$ cat src/rtl/br_resolve_pkg.sv
// ============================================================================
// Module   : br_resolve_pkg
// Brief    : Shared types and constants for the EX-stage branch resolver.
// Revision : 1.0  initial release
// ============================================================================
`default_nettype none

package br_resolve_pkg;

    localparam int c_pc_w = 32;
    localparam logic [c_pc_w-1:0] c_instr_step = 32'd4;

    typedef struct packed {
        logic              valid;
        logic [c_pc_w-1:0] pc;
        logic              taken;
        logic [c_pc_w-1:0] target;
        logic              is_branch;
    } upd_pkt_t;

    typedef enum logic [0:0] {
        IDLE   = 1'b0,
        SHADOW = 1'b1
    } sq_state_t;

endpackage

`default_nettype wire

$ cat src/rtl/br_resolve_if.sv
// ============================================================================
// Module   : br_resolve_if
// Brief    : EX-side inputs, flush/redirect and BTB update bundle of br_resolve.
// Revision : 1.0  initial release
// ============================================================================
`default_nettype none

interface br_resolve_if
    import br_resolve_pkg::*;
#(
    parameter int CNT_W = 32
);
    logic              stall;
    logic              ex_valid;
    logic              pred_taken;
    logic [c_pc_w-1:0] pred_pc;
    logic              is_branch;
    logic              actual_taken;
    logic [c_pc_w-1:0] br_target;

    logic              flush;
    logic [c_pc_w-1:0] redirect_pc;
    logic              upd_valid;
    logic [c_pc_w-1:0] upd_pc;
    logic              upd_taken;
    logic [c_pc_w-1:0] upd_target;
    logic              upd_is_branch;
    logic [CNT_W-1:0]  br_cnt;
    logic [CNT_W-1:0]  mis_cnt;
    logic              squashing;

    modport master (
        output stall, ex_valid, pred_taken, pred_pc, is_branch, actual_taken, br_target,
        input  flush, redirect_pc, upd_valid, upd_pc, upd_taken, upd_target,
               upd_is_branch, br_cnt, mis_cnt, squashing
    );

    modport slave (
        input  stall, ex_valid, pred_taken, pred_pc, is_branch, actual_taken, br_target,
        output flush, redirect_pc, upd_valid, upd_pc, upd_taken, upd_target,
               upd_is_branch, br_cnt, mis_cnt, squashing
    );

endinterface

`default_nettype wire

$ cat src/rtl/br_resolve_sat_counter.sv
// ============================================================================
// Module   : br_resolve_sat_counter
// Brief    : WIDTH-bit incrementer that sticks at all-ones; async reset.
// Revision : 1.0  initial release
// ============================================================================
`default_nettype none

module br_resolve_sat_counter #(
    parameter int WIDTH = 32
) (
    input  wire logic             clk,
    input  wire logic             rst,
    input  wire logic             inc,
    output logic      [WIDTH-1:0] count
);

    logic [WIDTH-1:0] r_count;

    always_ff @(posedge clk or posedge rst) begin
        if (rst) begin
            r_count <= '0;
        end else if (inc && (r_count != {WIDTH{1'b1}})) begin
            r_count <= r_count + WIDTH'(1);
        end
    end

    assign count = r_count;

endmodule

`default_nettype wire

$ cat src/rtl/br_resolve.sv
// ============================================================================
// Module   : br_resolve
// Brief    : EX-stage branch resolution: mispredict flush/redirect, BTB update
//            packet, accuracy statistics and wrong-path shadow tracking.
// Revision : 1.0  initial release
// ============================================================================
`default_nettype none

module br_resolve
    import br_resolve_pkg::*;
#(
    parameter int SQUASH_LEN = 2,
    parameter int CNT_W      = 32
) (
    input  wire logic   clk,
    input  wire logic   rst,
    br_resolve_if.slave bus
);

    localparam int SQ_W = (SQUASH_LEN < 1) ? 1 : $clog2(SQUASH_LEN + 1);

    sq_state_t         r_state;
    sq_state_t         w_state_nxt;
    logic [SQ_W-1:0]   r_sq_left;
    logic [SQ_W-1:0]   w_sq_left_nxt;
    upd_pkt_t          r_upd;

    logic              w_squashing;
    logic              w_live;
    logic              w_miss;
    logic              w_upd_fire;
    logic [c_pc_w-1:0] w_fallthru;

    assign w_squashing = (r_state == SHADOW);
    assign w_live      = bus.ex_valid & ~bus.stall & ~w_squashing;
    assign w_fallthru  = bus.pred_pc + c_instr_step;

    // Target is never compared: the BTB only caches direct targets.
    assign w_miss = w_live &
                    (( ~bus.pred_taken &  bus.is_branch & bus.actual_taken) |
                     (  bus.pred_taken & ~(bus.is_branch & bus.actual_taken)));

    // Alias hits (predicted taken on a non-branch) also produce a packet.
    assign w_upd_fire = w_live & (bus.is_branch | bus.pred_taken);

    assign bus.flush       = w_miss & ~rst;
    assign bus.redirect_pc = rst ? '0 :
                             (w_miss & ~bus.pred_taken) ? bus.br_target : w_fallthru;

    always_ff @(posedge clk or posedge rst) begin
        if (rst) begin
            r_state   <= IDLE;
            r_sq_left <= '0;
        end else begin
            r_state   <= w_state_nxt;
            r_sq_left <= w_sq_left_nxt;
        end
    end

    always_comb begin
        w_state_nxt   = r_state;
        w_sq_left_nxt = r_sq_left;
        if (!bus.stall) begin
            case (r_state)
                IDLE: begin
                    if (w_miss) begin
                        w_state_nxt   = SHADOW;
                        w_sq_left_nxt = SQ_W'(SQUASH_LEN);
                    end
                end
                SHADOW: begin
                    // Bubbles still occupy a wrong-path slot, so count every cycle.
                    w_sq_left_nxt = r_sq_left - SQ_W'(1);
                    if (r_sq_left <= SQ_W'(1)) begin
                        w_state_nxt = IDLE;
                    end
                end
                default: begin
                    w_state_nxt   = IDLE;
                    w_sq_left_nxt = '0;
                end
            endcase
        end
    end

    always_ff @(posedge clk or posedge rst) begin
        if (rst) begin
            r_upd <= '0;
        end else begin
            r_upd.valid <= w_upd_fire;
            if (w_upd_fire) begin
                r_upd.pc        <= bus.pred_pc;
                r_upd.taken     <= bus.actual_taken & bus.is_branch;
                r_upd.target    <= bus.br_target;
                r_upd.is_branch <= bus.is_branch;
            end
        end
    end

    assign bus.upd_valid     = r_upd.valid;
    assign bus.upd_pc        = r_upd.pc;
    assign bus.upd_taken     = r_upd.taken;
    assign bus.upd_target    = r_upd.target;
    assign bus.upd_is_branch = r_upd.is_branch;
    assign bus.squashing     = w_squashing;

    br_resolve_sat_counter #(
        .WIDTH (CNT_W)
    ) u_br_cnt (
        .clk   (clk),
        .rst   (rst),
        .inc   (w_live & bus.is_branch),
        .count (bus.br_cnt)
    );

    br_resolve_sat_counter #(
        .WIDTH (CNT_W)
    ) u_mis_cnt (
        .clk   (clk),
        .rst   (rst),
        .inc   (w_miss),
        .count (bus.mis_cnt)
    );

endmodule

`default_nettype wire

$ cat src/flat_wrapper.sv
// flat-port wrapper written by rule: the top's interface ports become plain ports
module br_resolve_flat import br_resolve_pkg::*;
#(
    parameter int SQUASH_LEN = 2,
    parameter int CNT_W      = 32
)
  (clk, rst, bus_stall, bus_ex_valid, bus_pred_taken, bus_pred_pc, bus_is_branch, bus_actual_taken, bus_br_target, bus_flush, bus_redirect_pc, bus_upd_valid, bus_upd_pc, bus_upd_taken, bus_upd_target, bus_upd_is_branch, bus_br_cnt, bus_mis_cnt, bus_squashing);
  br_resolve_if #(.CNT_W(CNT_W)) bus_i ();
  input  wire logic clk;
  input  wire logic rst;
  input wire logic [$bits(bus_i.stall)-1:0] bus_stall;
  input wire logic [$bits(bus_i.ex_valid)-1:0] bus_ex_valid;
  input wire logic [$bits(bus_i.pred_taken)-1:0] bus_pred_taken;
  input wire logic [$bits(bus_i.pred_pc)-1:0] bus_pred_pc;
  input wire logic [$bits(bus_i.is_branch)-1:0] bus_is_branch;
  input wire logic [$bits(bus_i.actual_taken)-1:0] bus_actual_taken;
  input wire logic [$bits(bus_i.br_target)-1:0] bus_br_target;
  output wire logic [$bits(bus_i.flush)-1:0] bus_flush;
  output wire logic [$bits(bus_i.redirect_pc)-1:0] bus_redirect_pc;
  output wire logic [$bits(bus_i.upd_valid)-1:0] bus_upd_valid;
  output wire logic [$bits(bus_i.upd_pc)-1:0] bus_upd_pc;
  output wire logic [$bits(bus_i.upd_taken)-1:0] bus_upd_taken;
  output wire logic [$bits(bus_i.upd_target)-1:0] bus_upd_target;
  output wire logic [$bits(bus_i.upd_is_branch)-1:0] bus_upd_is_branch;
  output wire logic [$bits(bus_i.br_cnt)-1:0] bus_br_cnt;
  output wire logic [$bits(bus_i.mis_cnt)-1:0] bus_mis_cnt;
  output wire logic [$bits(bus_i.squashing)-1:0] bus_squashing;
  assign bus_i.stall = bus_stall;
  assign bus_i.ex_valid = bus_ex_valid;
  assign bus_i.pred_taken = bus_pred_taken;
  assign bus_i.pred_pc = bus_pred_pc;
  assign bus_i.is_branch = bus_is_branch;
  assign bus_i.actual_taken = bus_actual_taken;
  assign bus_i.br_target = bus_br_target;
  assign bus_flush = bus_i.flush;
  assign bus_redirect_pc = bus_i.redirect_pc;
  assign bus_upd_valid = bus_i.upd_valid;
  assign bus_upd_pc = bus_i.upd_pc;
  assign bus_upd_taken = bus_i.upd_taken;
  assign bus_upd_target = bus_i.upd_target;
  assign bus_upd_is_branch = bus_i.upd_is_branch;
  assign bus_br_cnt = bus_i.br_cnt;
  assign bus_mis_cnt = bus_i.mis_cnt;
  assign bus_squashing = bus_i.squashing;
  br_resolve #(.SQUASH_LEN(SQUASH_LEN), .CNT_W(CNT_W)) u_core (.clk(clk), .rst(rst), .bus(bus_i));
endmodule
$ cat config.mk
export PLATFORM = asap7
export DESIGN_NAME = br_resolve_flat
export DESIGN_NICKNAME = d
export VERILOG_FILES = /design/src/rtl/br_resolve_pkg.sv /design/src/rtl/br_resolve_if.sv /design/src/rtl/br_resolve_sat_counter.sv /design/src/rtl/br_resolve.sv /design/src/flat_wrapper.sv
export SDC_FILE = /design/constraint.sdc
export NUM_CORES = 1
export LEC_CHECK = 0
export BUFFER_PORTS_ARGS = -buffer_cell BUFx2_ASAP7_75t_R
export CORE_UTILIZATION = 50
export CORNER = TC
export CTS_BUF_LIST = BUFx2_ASAP7_75t_R
export DETAILED_ROUTE_END_ITERATION = 8
export GPL_ROUTABILITY_DRIVEN = 0
export MAX_ROUTING_LAYER = M5
export PLACE_DENSITY_LB_ADDON = 0.25
export SLEW_MARGIN = 20
export SYNTH_ARGS = -nofsm -noshare
export SYNTH_HDL_FRONTEND = slang
export SYNTH_SLANG_ARGS = --single-unit
$ cat constraint.sdc
# times in ps, capacitances in fF
create_clock -name clk -period 540 [get_ports clk]
set_input_delay 54 -clock clk [delete_from_list [all_inputs] [get_ports clk]]
set_output_delay 54 -clock clk [all_outputs]
set_load 1 [all_outputs]
### After elaboration in Yosys (flattened, before gate mapping)

Index checks and enable logic that the tools add are counted.

* memories: 0
* ROM bits: 0
* bits of input ports: 71
* latch bits: 0
* word-level logic and storage cells: 45
* output and inout bits: 165
* bits in registers: 134
* bits in writable memories: 0

* $mul: 0
* equality and inequality tests: 3
* reduce and logical (&&, ||, !) cells: 3
* bitwise operators: 18
* mux-type cells: 7
* $lt $le $gt $ge: 1
* shifts and indexed selects: 0
* add/sub/neg operators: 4
* divide/modulo/power cells: 0

Operators by type and width (count)
* adder 32 x 1 -> 32 bit, second input constant: 2
* two-way mux 32 bit: 2
* inequality test 32 bit, second input constant: 2
* adder 32 x 3 -> 32 bit, second input constant: 1
* AND 1 bit: 11
* NOT 1 bit: 5
* one-hot mux 2 bit (2 select lines): 1
* less-or-equal comparator 2 x 1 -> 1 bit, second input constant: 1
* logical AND 1 bit: 2
* two-way mux 1 bit: 2
* two-way mux 2 bit: 1
* inequality test 2 bit, second input constant: 1
* OR 1 bit: 2
* one-hot mux 1 bit (2 select lines): 1
* AND reduction 2 bit: 1
* subtractor 2 x 1 -> 2 bit, second input constant: 1

### Depth between registers and ports, before layout

* word-level depth: 8
* mapped depth: 7
* mapped depth without buffers: 5

### Hierarchy

From an unflattened synthesis, not the netlist that was laid out.

* cells, all modules: 831
* area total of the unflattened synthesis: 116.830 µm²

By module, submodules not included
* br_resolve: times used 1, area each 66.733 µm², cells an instance 501
* br_resolve_sat_counter: times used 2, area each 25.048 µm², cells an instance 165

### Least setup slack after synthesis

Ideal clock, no wire load.

* path type: input to output
* from: input port rst
* to: output port bus_redirect_pc[2]
* path buffers: 1
* stages: 3
* arrival: 377.4 ps
* path slack: 108.6 ps
* data required time: 486.0 ps
* path through: INVx1 > BUFx2 > OA211x2

* cells in the longest elaborated chain, start to end: 1

Ends and longest elaborated chain
* start: declaration: line flat_wrapper.sv:10 `input wire logic rst;`
* two-way mux 32 bit: line br_resolve.sv:47 `assign bus.redirect_pc = rst ? '0 :`
* end: declaration: line flat_wrapper.sv:19 `output wire logic [$bits(bus_i.redirect_pc)-1:0] bus_redirect_pc;`

No other way between the ends.

### Worst setup path in the final report

* from: register u_core.r_state (netlist: u_core.bus.squashing)
* to: output port bus_redirect_pc[1]

* cells in the longest elaborated chain, start to end: 6

Ends and longest elaborated chain
* start: declaration: line br_resolve.sv:22 `sq_state_t r_state;`
* start signal: assignment: line br_resolve.sv:55 `r_state <= w_state_nxt;`
* NOT 1 bit: line br_resolve.sv:35 `assign w_live = bus.ex_valid & ~bus.stall & ~w_squashing;`
* AND 1 bit: line br_resolve.sv:35
* AND 1 bit: line br_resolve.sv:39 `assign w_miss = w_live &`
* AND 1 bit: line br_resolve.sv:48 `(w_miss & ~bus.pred_taken) ? bus.br_target : w_fallthru;`
* two-way mux 32 bit: line br_resolve.sv:48
* two-way mux 32 bit: line br_resolve.sv:47

No other way between the ends.

==> metrics <==
pins over their slew limit 0; area of the multi-input gates 52.0 µm²; Buf/Inv on CP 4; Final TNS setup 0 ps; Layout area overhead 28.3%; vias in the first global route 8115; worst reg2reg setup slack 141 ps; setup violators final 0; crit-path most repeated cell BUFx3; Syn Area/Cell 0.143 µm²; Critical Path Start Type register; I/O pins 236; post-route antenna net violation count 0; Clock Path Buffers 2; Tcrit/Tclk final 0.905; Max-Cap Viols 0; grt ovf 0; Top FF cell, synth DFFASRHQNx1; GR Util All Layers 0.141; critical path's slowest cell DFFASRHQNx1; CTS tree done; status complete, no violations; post-synthesis cell type count 25; Avg WL per Cell 1.98 µm; register area 50.8 µm²; worst slew pin tran 261 ps; first-pass GRT wire length 4.03 mm; crit path cell chain INVx1, OR4x1, BUFx3, OR3x1, BUFx3, AND2x2, OA21x2, BUFx2; DR pass1 iterations 3; min Tclk post-route 489 ps; WL M2 991 µm; Root Buffer BUFx2; PwrDens 6920 nW/µm²; peak supply drop 2.20 mV; via count 8863; share of flip-flops with an asynchronous set or reset 1.00; Clock Latency Late Sink 87 ps; post-DP HPWL 1.89 mm; placed cell areas 136 µm²; top cells by area, synth DFFASRHQNx1 46%, OA21x2 10%, XNOR2x2 8.9%; PortBufs 235; final wirelength 2.63 mm; Post-synth top cells 140 x INVx1, 134 x DFFASRHQNx1, 110 x OA21x2; initial drt markers 206; Final Hold Fails 0; RSZ-0062 raised after global routing no; f_max 2.05 GHz; TritonCTS Buffers 17; WP data arrival 435 ps; worst hold path class input pin to register; vias per cell 6.69; core area 221 µm²; Rows 55; count leader, synth INVx1; M4 wire length 294 µm; crit-path max cell delay 76 ps; routed wl M3 1.21 mm; clk slew on worst S/H paths 43 ps; critical path's top delay family buffers and inverters; CP endpoint kind primary output; placed cells 1230; slew margin rel. 0.184; H-tree lvl count 4; largest net degree at the start of global routing 106; Non-Filler Instances 1324; top cell type by total area after synthesis DFFASRHQNx1; worst hold slack 9.21 ps; Yosys top cell area share 0.456; synthesized area 111 µm²; DRC 0; Seq/Total Area, Yosys 0.456; Static Leak 104 nW; Syn Inst Count 782; CP Data Required Time 486 ps; Die Y 16.9 µm; synthesized flop and latch total 134; antenna cells 0; DP Worst Slack 125 ps; fillers 1237; share of layout cells above drive strength 1 0.515; post-CTS setup buffer count 0; clock skew 11.0 ps; Finished Cell Area 143 µm²; total clock sinks 134; Die Wd 16.9 µm; CP max FO 38; synth warn 1; die area 287 µm²; CP Class register to primary output; initial cell density of the core 0.504; Final #Nets 1272; Setup WS post-layout 51.5 ps
==> report_power, final <==
group	switching, mW	internal [mW]
Clock	0.123	0.0468
Combinational	0.179	0.214
Sequential	0.0412	0.386
Total	0.343	0.646
==> final timing paths <==
kind,startpoint,endpoint,cells past startpoint
worst max-delay path,u_core.bus.squashing,bus_redirect_pc[1],8
worst min-delay path,bus_pred_pc[18],u_core.bus.upd_pc[18],3
worst max register to register,u_core.u_mis_cnt.count[0],u_core.u_mis_cnt.count[25],5
worst min register to register,u_core.u_br_cnt.count[30],u_core.u_br_cnt.count[31],1
max in group asynchronous,rst,u_core.bus.upd_taken,3
min in group asynchronous,rst,u_core.bus.upd_pc[7],2
==> worst min-delay path: stages <==
cell	delay (ps)
BUFx2	22
OR2x2	25
OA21x2	16
==> sequential cells by signal, indices dropped and copies added, names as in the netlist <==
| register | count |
|---|---|
| u_core.u_mis_cnt.count | 32 |
| u_core.bus.upd_valid | 1 |
| u_core.bus.upd_is_branch | 1 |
| u_core.r_sq_left | 2 |
| u_core.bus.upd_pc | 32 |
| u_core.bus.upd_target | 32 |
| u_core.u_br_cnt.count | 32 |
| u_core.bus.squashing | 1 |
| u_core.bus.upd_taken | 1 |
==> through the flow <==
| stage | total power [mW] | util |
|---|---|---|
| finish | 0.989 | 0.647 |
| global route | 1.03 | 0.647 |
| CTS | 0.990 | 0.638 |
| detailed placement | 0.821 | 0.613 |
| global placement | 0.816 | 0.613 |
| floorplan | 0.673 | - |
==> area by class of cell <==
class | count | area share
clock buffer | 18 | 0.00917
sequential | 134 | 0.355
inverter | 140 | 0.0432
timing repair buffer | 301 | 0.154
clock inverter | 14 | 0.0117
tie | 134 | 0.0410
tap | 110 | 0.0224
multi-input combinational | 473 | 0.363
==> cells in the final DEF, fill, tap and decap left out <==
| cell type | instances |
|---|---|
| AND2x2 | 17 |
| AND3x1 | 13 |
| AND4x1 | 12 |
| AND5x1 | 9 |
| AO21x1 | 3 |
| AO21x2 | 1 |
| AO32x1 | 1 |
| AOI21x1 | 3 |
| BUFx2 | 315 |
| BUFx3 | 3 |
| BUFx6f | 1 |
| CKINVDCx5p33 | 2 |
| DFFASRHQNx1 | 134 |
| INVx1 | 138 |
| INVx2 | 4 |
| INVx3 | 2 |
| INVx4 | 4 |
| INVx5 | 1 |
| INVx6 | 3 |
| NAND2x1 | 14 |
| NOR2x1 | 8 |
| NOR3x1 | 4 |
| OA211x2 | 7 |
| OA21x2 | 110 |
| OAI21x1 | 7 |
| OR2x2 | 73 |
| OR3x1 | 36 |
| OR4x1 | 45 |
| OR5x1 | 23 |
| TIEHIx1 | 134 |
| XNOR2x1 | 5 |
| XNOR2x2 | 62 |
| XOR2x2 | 20 |
==> per-layer routing <==
layer,global-route usage,vias up,share of wire
M7,-,-,0
M3,0.201,629,0.46
M4,0.0300,144,0.11
M2,0.263,4807,0.38
M5,0.0432,0,0.051
M1,-,3283,-
M6,-,0,0
==> logic make-up after synthesis <==
family / count (synthesis) / share of synthesized area
AND/OR/NAND/NOR: 254 / 0.218
buffers and inverters: 174 / 0.0778
flip-flops: 134 / 0.456
AO/OA/AOI/OAI: 132 / 0.123
XOR/XNOR: 87 / 0.126
other: 1 / 0.000392
==> what timing repair did <==
action                                 CTS  global route
hold buffers                            37            25
gates resized for setup                  0             0
endpoints found under the hold margin   36            25
Power figures use the tool's default switching activity.
